`src/rtl/fwd_scoreboard.sv`:
```
// rtl/fwd_scoreboard.sv - issue-stage operand forwarding with long-latency countdown scoreboard
module fwd_scoreboard #(
   parameter int DW     = 64,
   parameter int AW     = 5,
   parameter int NREAD  = 2,
   parameter int NSTAGE = 2,
   parameter int CW     = 3
) (
   input  logic                 clk,
   input  logic                 rst,
   input  logic [NREAD*AW-1:0]  rd_addr,
   input  logic [NREAD-1:0]     rd_use,
   input  logic [NREAD*DW-1:0]  rd_rf_dat,
   output logic [NREAD*DW-1:0]  rd_operand,
   output logic [NREAD-1:0]     rd_ready,
   input  logic [NSTAGE*AW-1:0] byp_rd,
   input  logic [NSTAGE-1:0]    byp_we,
   input  logic [NSTAGE-1:0]    byp_valid,
   input  logic [NSTAGE*DW-1:0] byp_dat,
   input  logic                 iss_valid,
   input  logic [AW-1:0]        iss_rd,
   input  logic                 iss_we,
   input  logic [CW-1:0]        iss_lat,
   input  logic                 flush,
   output logic                 stall,
   output logic [31:0]          stall_cnt
);

   localparam int NREG = 1 << AW;

   // x0 has no counter; entries 1..NREG-1 count down to the cycle a result is bypassable
   logic [CW-1:0] cnt_q [1:NREG-1];
   logic [CW-1:0] cnt_d [1:NREG-1];
   logic [31:0]   stall_cnt_q;
   logic [31:0]   stall_cnt_d;
   logic          fire;

   for (genvar k = 0; k < NREAD; k++) begin : g_port
      logic [AW-1:0] addr;
      logic          busy;
      logic          hit;
      logic [DW-1:0] op;
      logic          rdy;

      assign addr = rd_addr[k*AW +: AW];

      // Look up whether this port's register still has a long-latency writer in flight
      always_comb begin
         busy = 1'b0;
         for (int r = 1; r < NREG; r++) begin
            if (addr == AW'(r) && cnt_q[r] != '0) begin
               busy = 1'b1;
            end
         end
      end

      // Resolve operand: x0, then youngest matching bypass, then scoreboard, then RF
      always_comb begin
         hit = 1'b0;
         op  = rd_rf_dat[k*DW +: DW];
         rdy = 1'b1;
         // Walk oldest to youngest so the youngest match is the one that sticks
         for (int s = NSTAGE - 1; s >= 0; s--) begin
            if (byp_we[s] && byp_rd[s*AW +: AW] == addr) begin
               hit = 1'b1;
               op  = byp_dat[s*DW +: DW];
               rdy = byp_valid[s];
            end
         end
         // x0 reads zero and also masks any x0 writer on the bypass network
         if (addr == '0) begin
            op  = '0;
            rdy = 1'b1;
         end else if (!hit && busy) begin
            rdy = 1'b0;
         end
      end

      assign rd_operand[k*DW +: DW] = op;
      assign rd_ready[k]            = rdy;
   end

   assign stall     = iss_valid & |(rd_use & ~rd_ready);
   assign fire      = iss_valid & ~stall & ~flush;
   assign stall_cnt = stall_cnt_q;

   // Next counter values: flush kills all, a tracked issue overrides the decrement
   always_comb begin
      for (int r = 1; r < NREG; r++) begin
         cnt_d[r] = cnt_q[r];
         if (flush) begin
            cnt_d[r] = '0;
         end else if (fire && iss_we && iss_rd == AW'(r) && iss_lat != '0) begin
            cnt_d[r] = iss_lat;
         end else if (cnt_q[r] != '0) begin
            cnt_d[r] = cnt_q[r] - 1'b1;
         end
      end
   end

   // Saturating stalled-cycle counter, insensitive to flush
   always_comb begin
      stall_cnt_d = stall_cnt_q;
      if (stall && stall_cnt_q != 32'hFFFF_FFFF) begin
         stall_cnt_d = stall_cnt_q + 32'd1;
      end
   end

   // Scoreboard and statistics registers; reset drops all pending tracking at once
   always_ff @(posedge clk or posedge rst) begin
      if (rst) begin
         for (int r = 1; r < NREG; r++) begin
            cnt_q[r] <= '0;
         end
         stall_cnt_q <= '0;
      end else begin
         for (int r = 1; r < NREG; r++) begin
            cnt_q[r] <= cnt_d[r];
         end
         stall_cnt_q <= stall_cnt_d;
      end
   end

endmodule

```
`config.mk`:
```
export PLATFORM = ihp-sg13g2
export DESIGN_NAME = fwd_scoreboard
export DESIGN_NICKNAME = d
export VERILOG_FILES = /design/src/rtl/fwd_scoreboard.sv
export SDC_FILE = /design/constraint.sdc
export NUM_CORES = 1
export LEC_CHECK = 0
export BUFFER_PORTS_ARGS = -buffer_cell sg13g2_buf_2
export CAP_MARGIN = 20
export CORE_UTILIZATION = 38
export DETAILED_ROUTE_END_ITERATION = 16
export GPL_ROUTABILITY_DRIVEN = 0
export SLEW_MARGIN = 20
export SYNTH_ARGS = -nofsm -noshare
export SYNTH_HDL_FRONTEND = slang
export SYNTH_SLANG_ARGS = --single-unit
```
`constraint.sdc`:
```
create_clock -name clk -period 4.6 [get_ports clk]
set_input_delay 0.46 -clock clk [delete_from_list [all_inputs] [get_ports clk]]
set_output_delay 0.46 -clock clk [all_outputs]
set_load 0.1 [all_outputs]
```
==> impl_metrics.py, run 1 <==
metrics = {
    "drt": {
        "detailedRoute.firstPassIterationCount": 5,
        "metal2_length_mm": 31.7,
        "via_per_inst": 6.43,
        "drt-total-wl_mm": 67.1,
        "wire_per_inst_um": 34.0,
        "drt_iter0_drc": 795,
        "postRouteAntennaNets": 0,
        "metal3RoutedLength_mm": 32.0,
        "wl_metal4_mm": 3.37,
        "drc_errors": 0,
        "via_count": 12700,
    },
    "grt": {
        "grt_start_max_net_pins": 17,
        "metal2_usage_grt": 0.278,
        "grt.metal4_usage": 0.00343,
        "grt_first_pass_wirelength_mm": 95.1,
        "global_router_s_overall_resource_usage": 0.119,
        "global_route.peak_usage_layer": "Metal2",
        "initial_antenna_violation_count": 0,
        "grt-ovfl-total": 0,
        "metal3_resource_use_gr": 0.200,
        "number_of_global_route_vias_before_repair": 12500,
    },
    "min_path": {
        "hold_path.startpoint": "stall_cnt[19]$_DFFE_PP0P_",
        "min-delay-path-class": "reg -> reg",
    },
    "setup_path": {
        "critPathMaxFanout": 8,
        "startpoint": "rd_addr[2]",
        "critical_path_arrival_ps": 2620,
        "setup.worst_path.start_class": "input port",
        "crit_type": "in -> out",
        "cp_cell_sequence": "buf_2, buf_1, xor2_1, nor4_2, and2_1, buf_1, buf_1, buf_1, buf_1, buf_1, nor2_1, nor3_1, buf_2",
        "timing.critical_path.required_ps": 4140,
        "rr_startpoint": "cnt_q[57]$_DFFE_PP0P_",
        "crit_family": "buffers and inverters",
        "cp-end-kind": "output port",
        "sum_of_buffers_and_inverters_on_the_critical_path": 8,
        "critical-path-max-stage-delay_ps": 250,
        "critical_path.slowest_cell": "buf_2",
        "crit_path_frequent_cell": "buf_1",
        "setup.reg_to_reg.worst_slack_ps": 2010,
    },
    "timing": {
        "final_max_slew_viol_count": 0,
        "worst_slew_margin_rel": 0.711,
        "fin_clk_skew_ps": 8.84,
        "fanout_violations": 1,
        "fmax_mhz": 325,
        "final_period_minus_worst_setup_slack_ps": 3080,
        "max_slew.worst_pin.slew_ps": 724,
        "finalHoldViolations": 0,
        "final.period_utilization": 0.669,
        "fin_setup_tns_ps": 0,
        "finalSetupViolCount": 0,
        "rsz0062_at_grt": "false",
    },
    "final_layout": {
        "area_taken_by_multi_input_logic_gates_um2": 12400,
        "final_net_count": 2267,
        "drive_above_1_share": 0.267,
        "ant_diodes": 0,
        "filler_cell_count": 3165,
        "area_delta_synth_final_pct": 26.4,
        "regArea_um2": 6120,
    },
    "clocking": {
        "clkSinkCount": 125,
        "cts_inserted_buffers": 49,
        "post-cts-setup-buffers": 0,
        "clk_transition_reported_paths_ps": 20,
        "max-clock-path-buffers": 3,
        "ctsRootBufferMaster": "buf_8",
        "cts_hold_repair.buffers": 0,
        "cts_htree_levels": 5,
        "clock_insertion_delay_at_the_later_pin_of_the_skew_report_ps": 370,
        "cts_tree": "built",
        "cts.repair.resized": 0,
    },
    "power_and_ir_drop": {
        "total_switching_power_mw": 1.05,
        "power.share.combinational": 0.219,
        "seqPwrFrac": 0.401,
        "clock_power_share": 0.380,
        "total_power_mw": 3.81,
        "power-per-cell-area_nw_per_um2": 150,
        "internal_power_mw": 2.76,
        "swShare": 0.276,
        "static_leakage_nw": 1800,
        "vdd_drop_max_uv": 4190,
    },
    "die": {
        "fp.dieArea_um2": 70300,
        "core-area_um2": 52000,
        "die-width_um": 265,
        "die_y_um": 265,
        "initial_core_util": 0.387,
        "num_rows": 60,
        "design.portCount": 458,
        "n_tap_cell": 0,
    },
    "yosys": {
        "synth_top_area_frac": 0.304,
        "synth.yosys.warnings": 1,
        "synth.yosys.seq_area_share": 0.304,
        "netlist_top_cells_area": "dfrbpq_1 (30%), mux2_1 (18%), nor2_1 (12%), nor3_1 (11%), buf_1 (3.7%)",
        "synthCells": 1457,
        "yosys_register_bits": 125,
        "syn_area_um2": 20100,
        "synth.net_count": 1752,
        "post_synth_num_cell_types": 38,
        "synth_ff_type": "dfrbpq_1",
        "yosysTopAreaCell": "dfrbpq_1",
        "avgSynthCellArea_um2": 13.8,
    },
    "placement": {
        "detailed_place_hpwl_mm": 57.0,
        "numPortBuffers": 457,
    },
    "run_status": {
        "outcome": "complete, but fails checks",
        "violations": "max-fanout violations",
    },
    "run": {
        "max_cap_violations": 0,
    },
}
-- layer usage --
layer,up-vias,part of all wire
Metal1,6148,-
Metal2,6060,0.47
Metal4,6,0.050
Metal5,-,0.00043
Metal3,480,0.48
-- Yosys cell counts, types with 21 or more instances --
master	number
mux2_1	199
dfrbpq_1	125
nor4_1	23
inv_1	44
o21ai_1	21
nor2_1	323
nor3_1	235
buf_1	102
nand4_1	42
xnor2_1	32
a21o_1	24
nand2_1	68
a21oi_1	36
and2_1	23
-- worst reg2reg max path, stage by stage (launching register included) --
cell	delay (ps)
dfrbpq_1	210
nor3_1	320
nand2_1	120
a221oi_1	180
nand2_1	80
or4_1	220
a221oi_1	460
buf_1	250
buf_1	150
nand4_1	260
mux2_1	210
-- cell usage in the layout, fill, tap and decap left out, types with 7 or more instances in the layout --
cell / instances
buf_16: 16
buf_2: 458
and4_1: 19
nand3_1: 18
nor2_1: 323
inv_1: 47
nor2b_1: 15
mux2_1: 199
a221oi_1: 8
buf_1: 139
a21oi_1: 36
a22oi_1: 7
xnor2_1: 32
a21o_1: 24
xor2_1: 18
nor4_1: 23
nand2b_1: 9
o21ai_1: 21
dfrbpq_1: 125
nand2_1: 68
and2_1: 23
nor3_1: 235
buf_8: 33
nand4_1: 42
-- cell type report --
class | count | area share
multi-input combinational | 1152 | 0.486
sequential | 125 | 0.241
timing repair buffer | 597 | 0.203
clock buffer | 49 | 0.0591
inverter | 47 | 0.0104
clock inverter | 3 | 0.000642
-- per-stage QoR --
step | hold WS, ps | utilization | instances | area (um^2) | setup slack [ps]
2_1_floorplan | 301 | - | 1457 | 20100 | 1640
3_3_place_gp | 283 | 0.460 | 1921 | 23900 | 1570
3_5_place_dp | 288 | 0.460 | 1921 | 23900 | 1560
4_1_cts | 294 | 0.489 | 1973 | 25400 | 1560
5_1_grt | 307 | 0.489 | 1973 | 25400 | 1370
6_report | 294 | 0.489 | 1973 | 25400 | 1520
-- state kept, by name, indices dropped and copies added (netlist names) --
name,flops
cnt_q,93
stall_cnt,32
-- power by group through the flow --
stage	combinational [mW]	sequential (mW)	clock, mW
after global routing	0.869	1.53	1.50
after floorplan	0.506	1.62	0
after detailed placement	0.828	1.54	0
final	0.834	1.53	1.45
after global placement	0.824	1.54	0
after CTS	0.830	1.53	1.45
-- final timing paths --
| kind | depth (start not counted) | endpoint |
|---|---|---|
| setup / recovery | 13 | rd_operand[43] |
| hold reg to reg | 1 | stall_cnt[19]$_DFFE_PP0P_ |
| max in group asynchronous | 7 | cnt_q[47]$_DFFE_PP0P_ |
| setup reg to reg | 10 | cnt_q[3]$_DFFE_PP0P_ |
| hold / removal | 1 | stall_cnt[19]$_DFFE_PP0P_ |
| min in group asynchronous | 2 | stall_cnt[11]$_DFFE_PP0P_ |
-- cell families after synthesis --
logic type | Yosys count | synth area share
flops | 125 | 0.304
mux | 199 | 0.179
simple gates | 806 | 0.348
compound gates | 97 | 0.0511
buf+inv | 180 | 0.0812
xor+xnor | 50 | 0.0361
(Power assumes the default switching activity.)
==> inputs of run 2 (changes only) <==
clock period = 3.1 ns   (was 4.6 ns; I/O delays follow)
==> run 2 against run 1 <==
The flow still finishes with violations (max-fanout violations). Non-clock buffer count is 11 higher. Combinational power is 49% higher. Setup slack worse by 1000 ps. Wire length is 0.89% lower. Clock power is 48% higher. Via count is 0.35% higher. Largest power group unchanged. Highest routed layer unchanged.
==> impl_metrics.py, run 2 (synthesized netlist as in run 1, its figures left out) <==
metrics = {
    "final_layout": {
        "ant_diodes": 0,
        "utilization": 0.491,
        "final_net_count": 2278,
        "mostFrequentLayoutCells": "buf_2 (461), nor2_1 (323), nor3_1 (235)",
        "drive_above_1_share": 0.268,
        "max_flop_register": "cnt_q",
        "final_design_area_no_fill_um2": 25600,
        "largest_reg_flops": 93,
        "mostFrequentLayoutCell": "buf_2",
        "area_delta_synth_final_pct": 27.1,
    },
    "clocking": {
        "ctsRootBufferMaster": "buf_8",
        "clock_insertion_delay_at_the_later_pin_of_the_skew_report_ps": 370,
        "clkSinkCount": 125,
        "cts.repair.resized": 0,
        "cts_tree": "built",
        "post-cts-setup-buffers": 0,
        "cts_hold_repair.buffers": 0,
        "max-clock-path-buffers": 3,
        "cts_htree_levels": 5,
        "cts_inserted_buffers": 49,
        "clk_transition_reported_paths_ps": 20,
    },
    "setup_path": {
        "cp-end-kind": "output port",
        "timing.critical_path.required_ps": 2790,
        "critical_path_arrival_ps": 2310,
        "rr_startpoint": "cnt_q[23]$_DFFE_PP0P_",
        "sum_of_buffers_and_inverters_on_the_critical_path": 5,
        "setup.worst_path.start_class": "input port",
        "worst_r2r_path_depth": 10,
        "crit_path_frequent_cell": "buf_1",
        "setup.reg_to_reg.worst_slack_ps": 560,
        "critical-path-max-stage-delay_ps": 290,
        "crit_type": "in -> out",
        "crit_family": "buffers and inverters",
        "critical_path.reg2reg.endpoint": "cnt_q[71]$_DFFE_PP0P_",
        "cp_cell_sequence": "buf_2, xor2_1, nor4_2, and3_1, buf_1, buf_1, buf_1, mux2_1, nor2_1, nor3_1, buf_2",
        "critical_path.slowest_cell": "and3_1",
        "critPathMaxFanout": 8,
    },
    "min_path": {
        "hold_end": "cnt_q[57]$_DFFE_PP0P_",
        "hold_path.startpoint": "iss_lat[0]",
        "timing.hold.worst_path_depth": 2,
        "min-delay-path-class": "in -> reg",
    },
    "timing": {
        "worst_slew_margin_rel": 0.780,
        "max_slew.worst_pin.slew_ps": 551,
        "fanout_violations": 1,
        "finalHoldViolations": 0,
        "final_period_minus_worst_setup_slack_ps": 2620,
        "finalSetupViolCount": 0,
        "fmax_mhz": 381,
        "fin_clk_skew_ps": 7.84,
        "rsz0062_at_grt": "false",
        "final.period_utilization": 0.847,
        "fin_setup_tns_ps": 0,
        "final_max_slew_viol_count": 0,
    },
    "drt": {
        "wire_per_inst_um": 33.5,
        "drc_errors": 0,
        "drt-total-wl_mm": 66.5,
        "detailedRoute.firstPassIterationCount": 5,
        "via_per_inst": 6.42,
        "wl_metal4_mm": 3.31,
        "drt_iter0_drc": 887,
        "via_count": 12700,
        "postRouteAntennaNets": 0,
        "metal3RoutedLength_mm": 32.3,
        "metal2_length_mm": 30.9,
    },
    "die": {
        "design.portCount": 458,
        "fp.dieArea_um2": 70300,
        "die_y_um": 265,
        "n_tap_cell": 0,
        "initial_core_util": 0.387,
        "core-area_um2": 52000,
        "num_rows": 60,
        "die-width_um": 265,
    },
    "grt": {
        "grt_start_max_net_pins": 17,
        "initial_antenna_violation_count": 0,
        "grt-ovfl-total": 0,
        "global_router_s_overall_resource_usage": 0.117,
        "number_of_global_route_vias_before_repair": 12400,
        "grt_first_pass_wirelength_mm": 94.0,
    },
    "power_and_ir_drop": {
        "power-per-cell-area_nw_per_um2": 221,
        "static_leakage_nw": 1800,
        "vdd_drop_max_uv": 7760,
    },
    "run": {
        "max_cap_violations": 0,
    },
    "run_status": {
        "violations": "max-fanout violations",
        "outcome": "complete, but fails checks",
    },
    "placement": {
        "detailed_place.area_um2": 24100,
        "numPortBuffers": 457,
        "detailed_place_hpwl_mm": 56.6,
    },
}
## run 2: cell count changes in the layout (fill, tap and decap cells not counted), sizes merged
cell | before | now
buf | 646 | 657
## run 2: final cells by class
class,instances,area (um^2)
fillers,3160,26500
clock buffers,49,1500
repair buffers,608,5300
multi-input cells,1152,12400
clock inverters,3,16.3
flip-flops and latches,125,6120
inverters,47,265
## run 2: worst register-to-register path: stages (launching register included)
cell	delay, ps
dfrbpq_1	190
nor3_1	310
or3_1	180
o21ai_1	50
a221oi_1	220
a221oi_1	210
a221oi_1	510
buf_2	230
nand4_1	230
mux2_1	200
nor2b_1	90
## run 2: routing by layer
layer   global-route usage  vias to the layer above  share of wire
Metal1                   -                     6177              -
Metal5                   0                        -         0.0017
Metal3               0.202                      474           0.48
Metal2               0.270                     6076           0.46
Metal4             0.00356                       12          0.050
## run 2: power by group
group          switching (mW)  total, mW  internal [mW]
Combinational           0.914       1.24          0.330
Sequential             0.0297       2.27           2.24
Clock                   0.611       2.14           1.53
Total                    1.56       5.65           4.10
## run 2: worst max-delay path by stage
stage	slack (ps)	cells past startpoint	startpoint	endpoint
after global placement	480	12	rd_addr[3]	cnt_q[71]$_DFFE_PP0P_
after detailed placement	450	12	rd_addr[1]	cnt_q[71]$_DFFE_PP0P_
after global routing	370	10	cnt_q[2]$_DFFE_PP0P_	cnt_q[69]$_DFFE_PP0P_
after floorplan	440	1	rst	cnt_q[0]$_DFFE_PP0P_
final	480	11	rd_addr[6]	rd_operand[76]
after CTS	500	11	rd_addr[6]	rd_operand[120]
## run 2: through the flow
| stage | hold slack, ps | instances | total power [mW] | setup WS (ps) |
|---|---|---|---|---|
| 3_3_place_gp | 281 | 1932 | 3.51 | 483 |
| 6_report | 208 | 1984 | 5.65 | 475 |
| 4_1_cts | 201 | 1984 | 5.66 | 505 |
| 2_1_floorplan | 301 | 1457 | 3.16 | 435 |
| 5_1_grt | 195 | 1984 | 5.81 | 369 |
| 3_5_place_dp | 284 | 1932 | 3.52 | 448 |
==> inputs of run 3 (changes only) <==
PLACE_DENSITY = 0.65   (was not set)
clock period = 2.4 ns   (was 3.1 ns; I/O delays follow)
==> run 3 against run 2 <==
The flow still finishes with violations (max-fanout violations). Setup slack lost 310 ps. Wire length is 8.3% higher. Global-route usage is 1.0 points higher. Non-clock buffer count increased by 14. Sequential power up 29%. First-iteration DRC count down 14%. Cell area rose by 15%.
==> impl_metrics.py, run 3 (synthesized netlist as in run 1, its figures left out) <==
metrics = {
    "grt": {
        "initial_antenna_violation_count": 0,
        "grt_start_max_net_pins": 17,
        "global_router_s_overall_resource_usage": 0.128,
        "grt_first_pass_wirelength_mm": 101,
        "grt-ovfl-total": 0,
        "number_of_global_route_vias_before_repair": 12600,
    },
    "setup_path": {
        "startpoint": "cnt_q[84]$_DFFE_PP0P_",
        "timing.critical_path.required_ps": 2640,
        "critical_path_arrival_ps": 2470,
        "crit_type": "reg -> reg",
        "critPathMaxFanout": 7,
        "cp-end-kind": "flip-flop",
        "rr_startpoint": "cnt_q[84]$_DFFE_PP0P_",
        "setup.worst_path.start_class": "flip-flop",
    },
    "drt": {
        "wire_per_inst_um": 36.1,
        "drc_errors": 0,
        "detailedRoute.firstPassIterationCount": 4,
        "via_per_inst": 6.41,
        "drt-total-wl_mm": 72.0,
        "postRouteAntennaNets": 0,
        "via_count": 12800,
        "drt_iter0_drc": 767,
    },
    "timing": {
        "rsz0062_at_grt": "false",
        "fin_setup_tns_ps": 0,
        "final_max_slew_viol_count": 0,
        "max_slew.worst_pin.slew_ps": 538,
        "finalHoldViolations": 0,
        "final_critical_path_setup_slack_ps": 166,
        "finalSetupViolCount": 0,
        "fanout_violations": 1,
        "final_period_minus_worst_setup_slack_ps": 2230,
        "fin_clk_skew_ps": 10.9,
        "fmax_mhz": 448,
        "final.period_utilization": 0.931,
        "worst_slew_margin_rel": 0.786,
        "final_hold_slack_ps": 121,
    },
    "clocking": {
        "max-clock-path-buffers": 3,
        "clkSinkCount": 125,
        "cts_htree_levels": 5,
        "cts_tree": "built",
        "ctsRootBufferMaster": "buf_8",
        "clk_transition_reported_paths_ps": 20,
        "cts_hold_repair.buffers": 0,
        "clock_insertion_delay_at_the_later_pin_of_the_skew_report_ps": 370,
        "cts_inserted_buffers": 49,
    },
    "placement": {
        "numPortBuffers": 457,
        "placed_cells": 1944,
        "detailed_place_hpwl_mm": 61.8,
        "pre_cts_slack_ps": 54.4,
        "detailed_place.area_um2": 28000,
    },
    "run_status": {
        "outcome": "complete, but fails checks",
        "violations": "max-fanout violations",
    },
    "final_layout": {
        "drive_above_1_share": 0.337,
        "ant_diodes": 0,
        "utilization": 0.567,
        "mostFrequentLayoutCells": "buf_2 (394), nor2_1 (323), mux2_1 (199)",
        "non_filler_instance_count_after_layout": 1998,
        "final_design_area_no_fill_um2": 29500,
        "final_net_count": 2292,
        "area_delta_synth_final_pct": 46.7,
        "mostFrequentLayoutCell": "buf_2",
        "largest_reg_flops": 93,
        "max_flop_register": "cnt_q",
    },
    "power_and_ir_drop": {
        "vdd_drop_max_uv": 14700,
        "static_leakage_nw": 1680,
        "total_power_mw": 7.75,
        "power-per-cell-area_nw_per_um2": 262,
    },
    "die": {
        "initial_core_util": 0.387,
        "n_tap_cell": 0,
        "core-area_um2": 52000,
        "design.portCount": 458,
        "fp.dieArea_um2": 70300,
        "num_rows": 60,
        "die_y_um": 265,
        "die-width_um": 265,
    },
    "min_path": {
        "hold_path.startpoint": "iss_lat[0]",
        "min-delay-path-class": "in -> reg",
    },
    "run": {
        "max_cap_violations": 0,
    },
}
## run 3: cell count changes in the layout (fill, tap and decap cells not counted), sizes merged
cell | before | now
buf | 657 | 671
## run 3: worst paths after layout
kind,to,slack [ps],cells after the start
worst max-delay path,cnt_q[39]$_DFFE_PP0P_,170,10
worst min-delay path,cnt_q[72]$_DFFE_PP0P_,120,2
worst max register to register,cnt_q[39]$_DFFE_PP0P_,170,10
worst min register to register,stall_cnt[19]$_DFFE_PP0P_,290,1
max in group asynchronous,cnt_q[4]$_DFFE_PP0P_,1670,4
min in group asynchronous,cnt_q[52]$_DFFE_PP0P_,180,2
## run 3: repair_timing
item | in CTS | in global routing
setup buffers | 0 | 2
endpoints found under the setup margin | 0 | 5
resized for setup | 0 | 2
## run 3: metal layers
| metal | wire [um] | vias up | share of wire | track usage |
|---|---|---|---|---|
| Metal1 | - | 6212 | - | - |
| Metal2 | 34600 | 6128 | 0.48 | 0.302 |
| Metal3 | 34000 | 466 | 0.47 | 0.213 |
| Metal4 | 3360 | 10 | 0.047 | 0.00294 |
| Metal5 | 76 | - | 0.0011 | 0 |
## run 3: final cells by class
cell class,instances,area (um^2)
Clock inverter,3,16.3
Inverter,47,267
Timing Repair Buffer,622,8360
Clock buffer,49,1500
Sequential cell,125,6120
Fill cell,2801,22500
Multi-Input combinational cell,1152,13300
## run 3: worst max-delay path: stages, from the launching register on
cell	delay, ps
dfrbpq_1	190
nor3_1	350
nor3_1	130
o21ai_1	130
and4_1	160
a221oi_1	140
a221oi_1	230
buf_8	140
buf_1	150
nand4_1	290
mux2_1	210
## run 3: report_power, final
part	internal [mW]	total [mW]	switching (mW)
registers	2.89	2.93	0.0366
logic	0.763	2.04	1.28
clock network	1.97	2.78	0.804
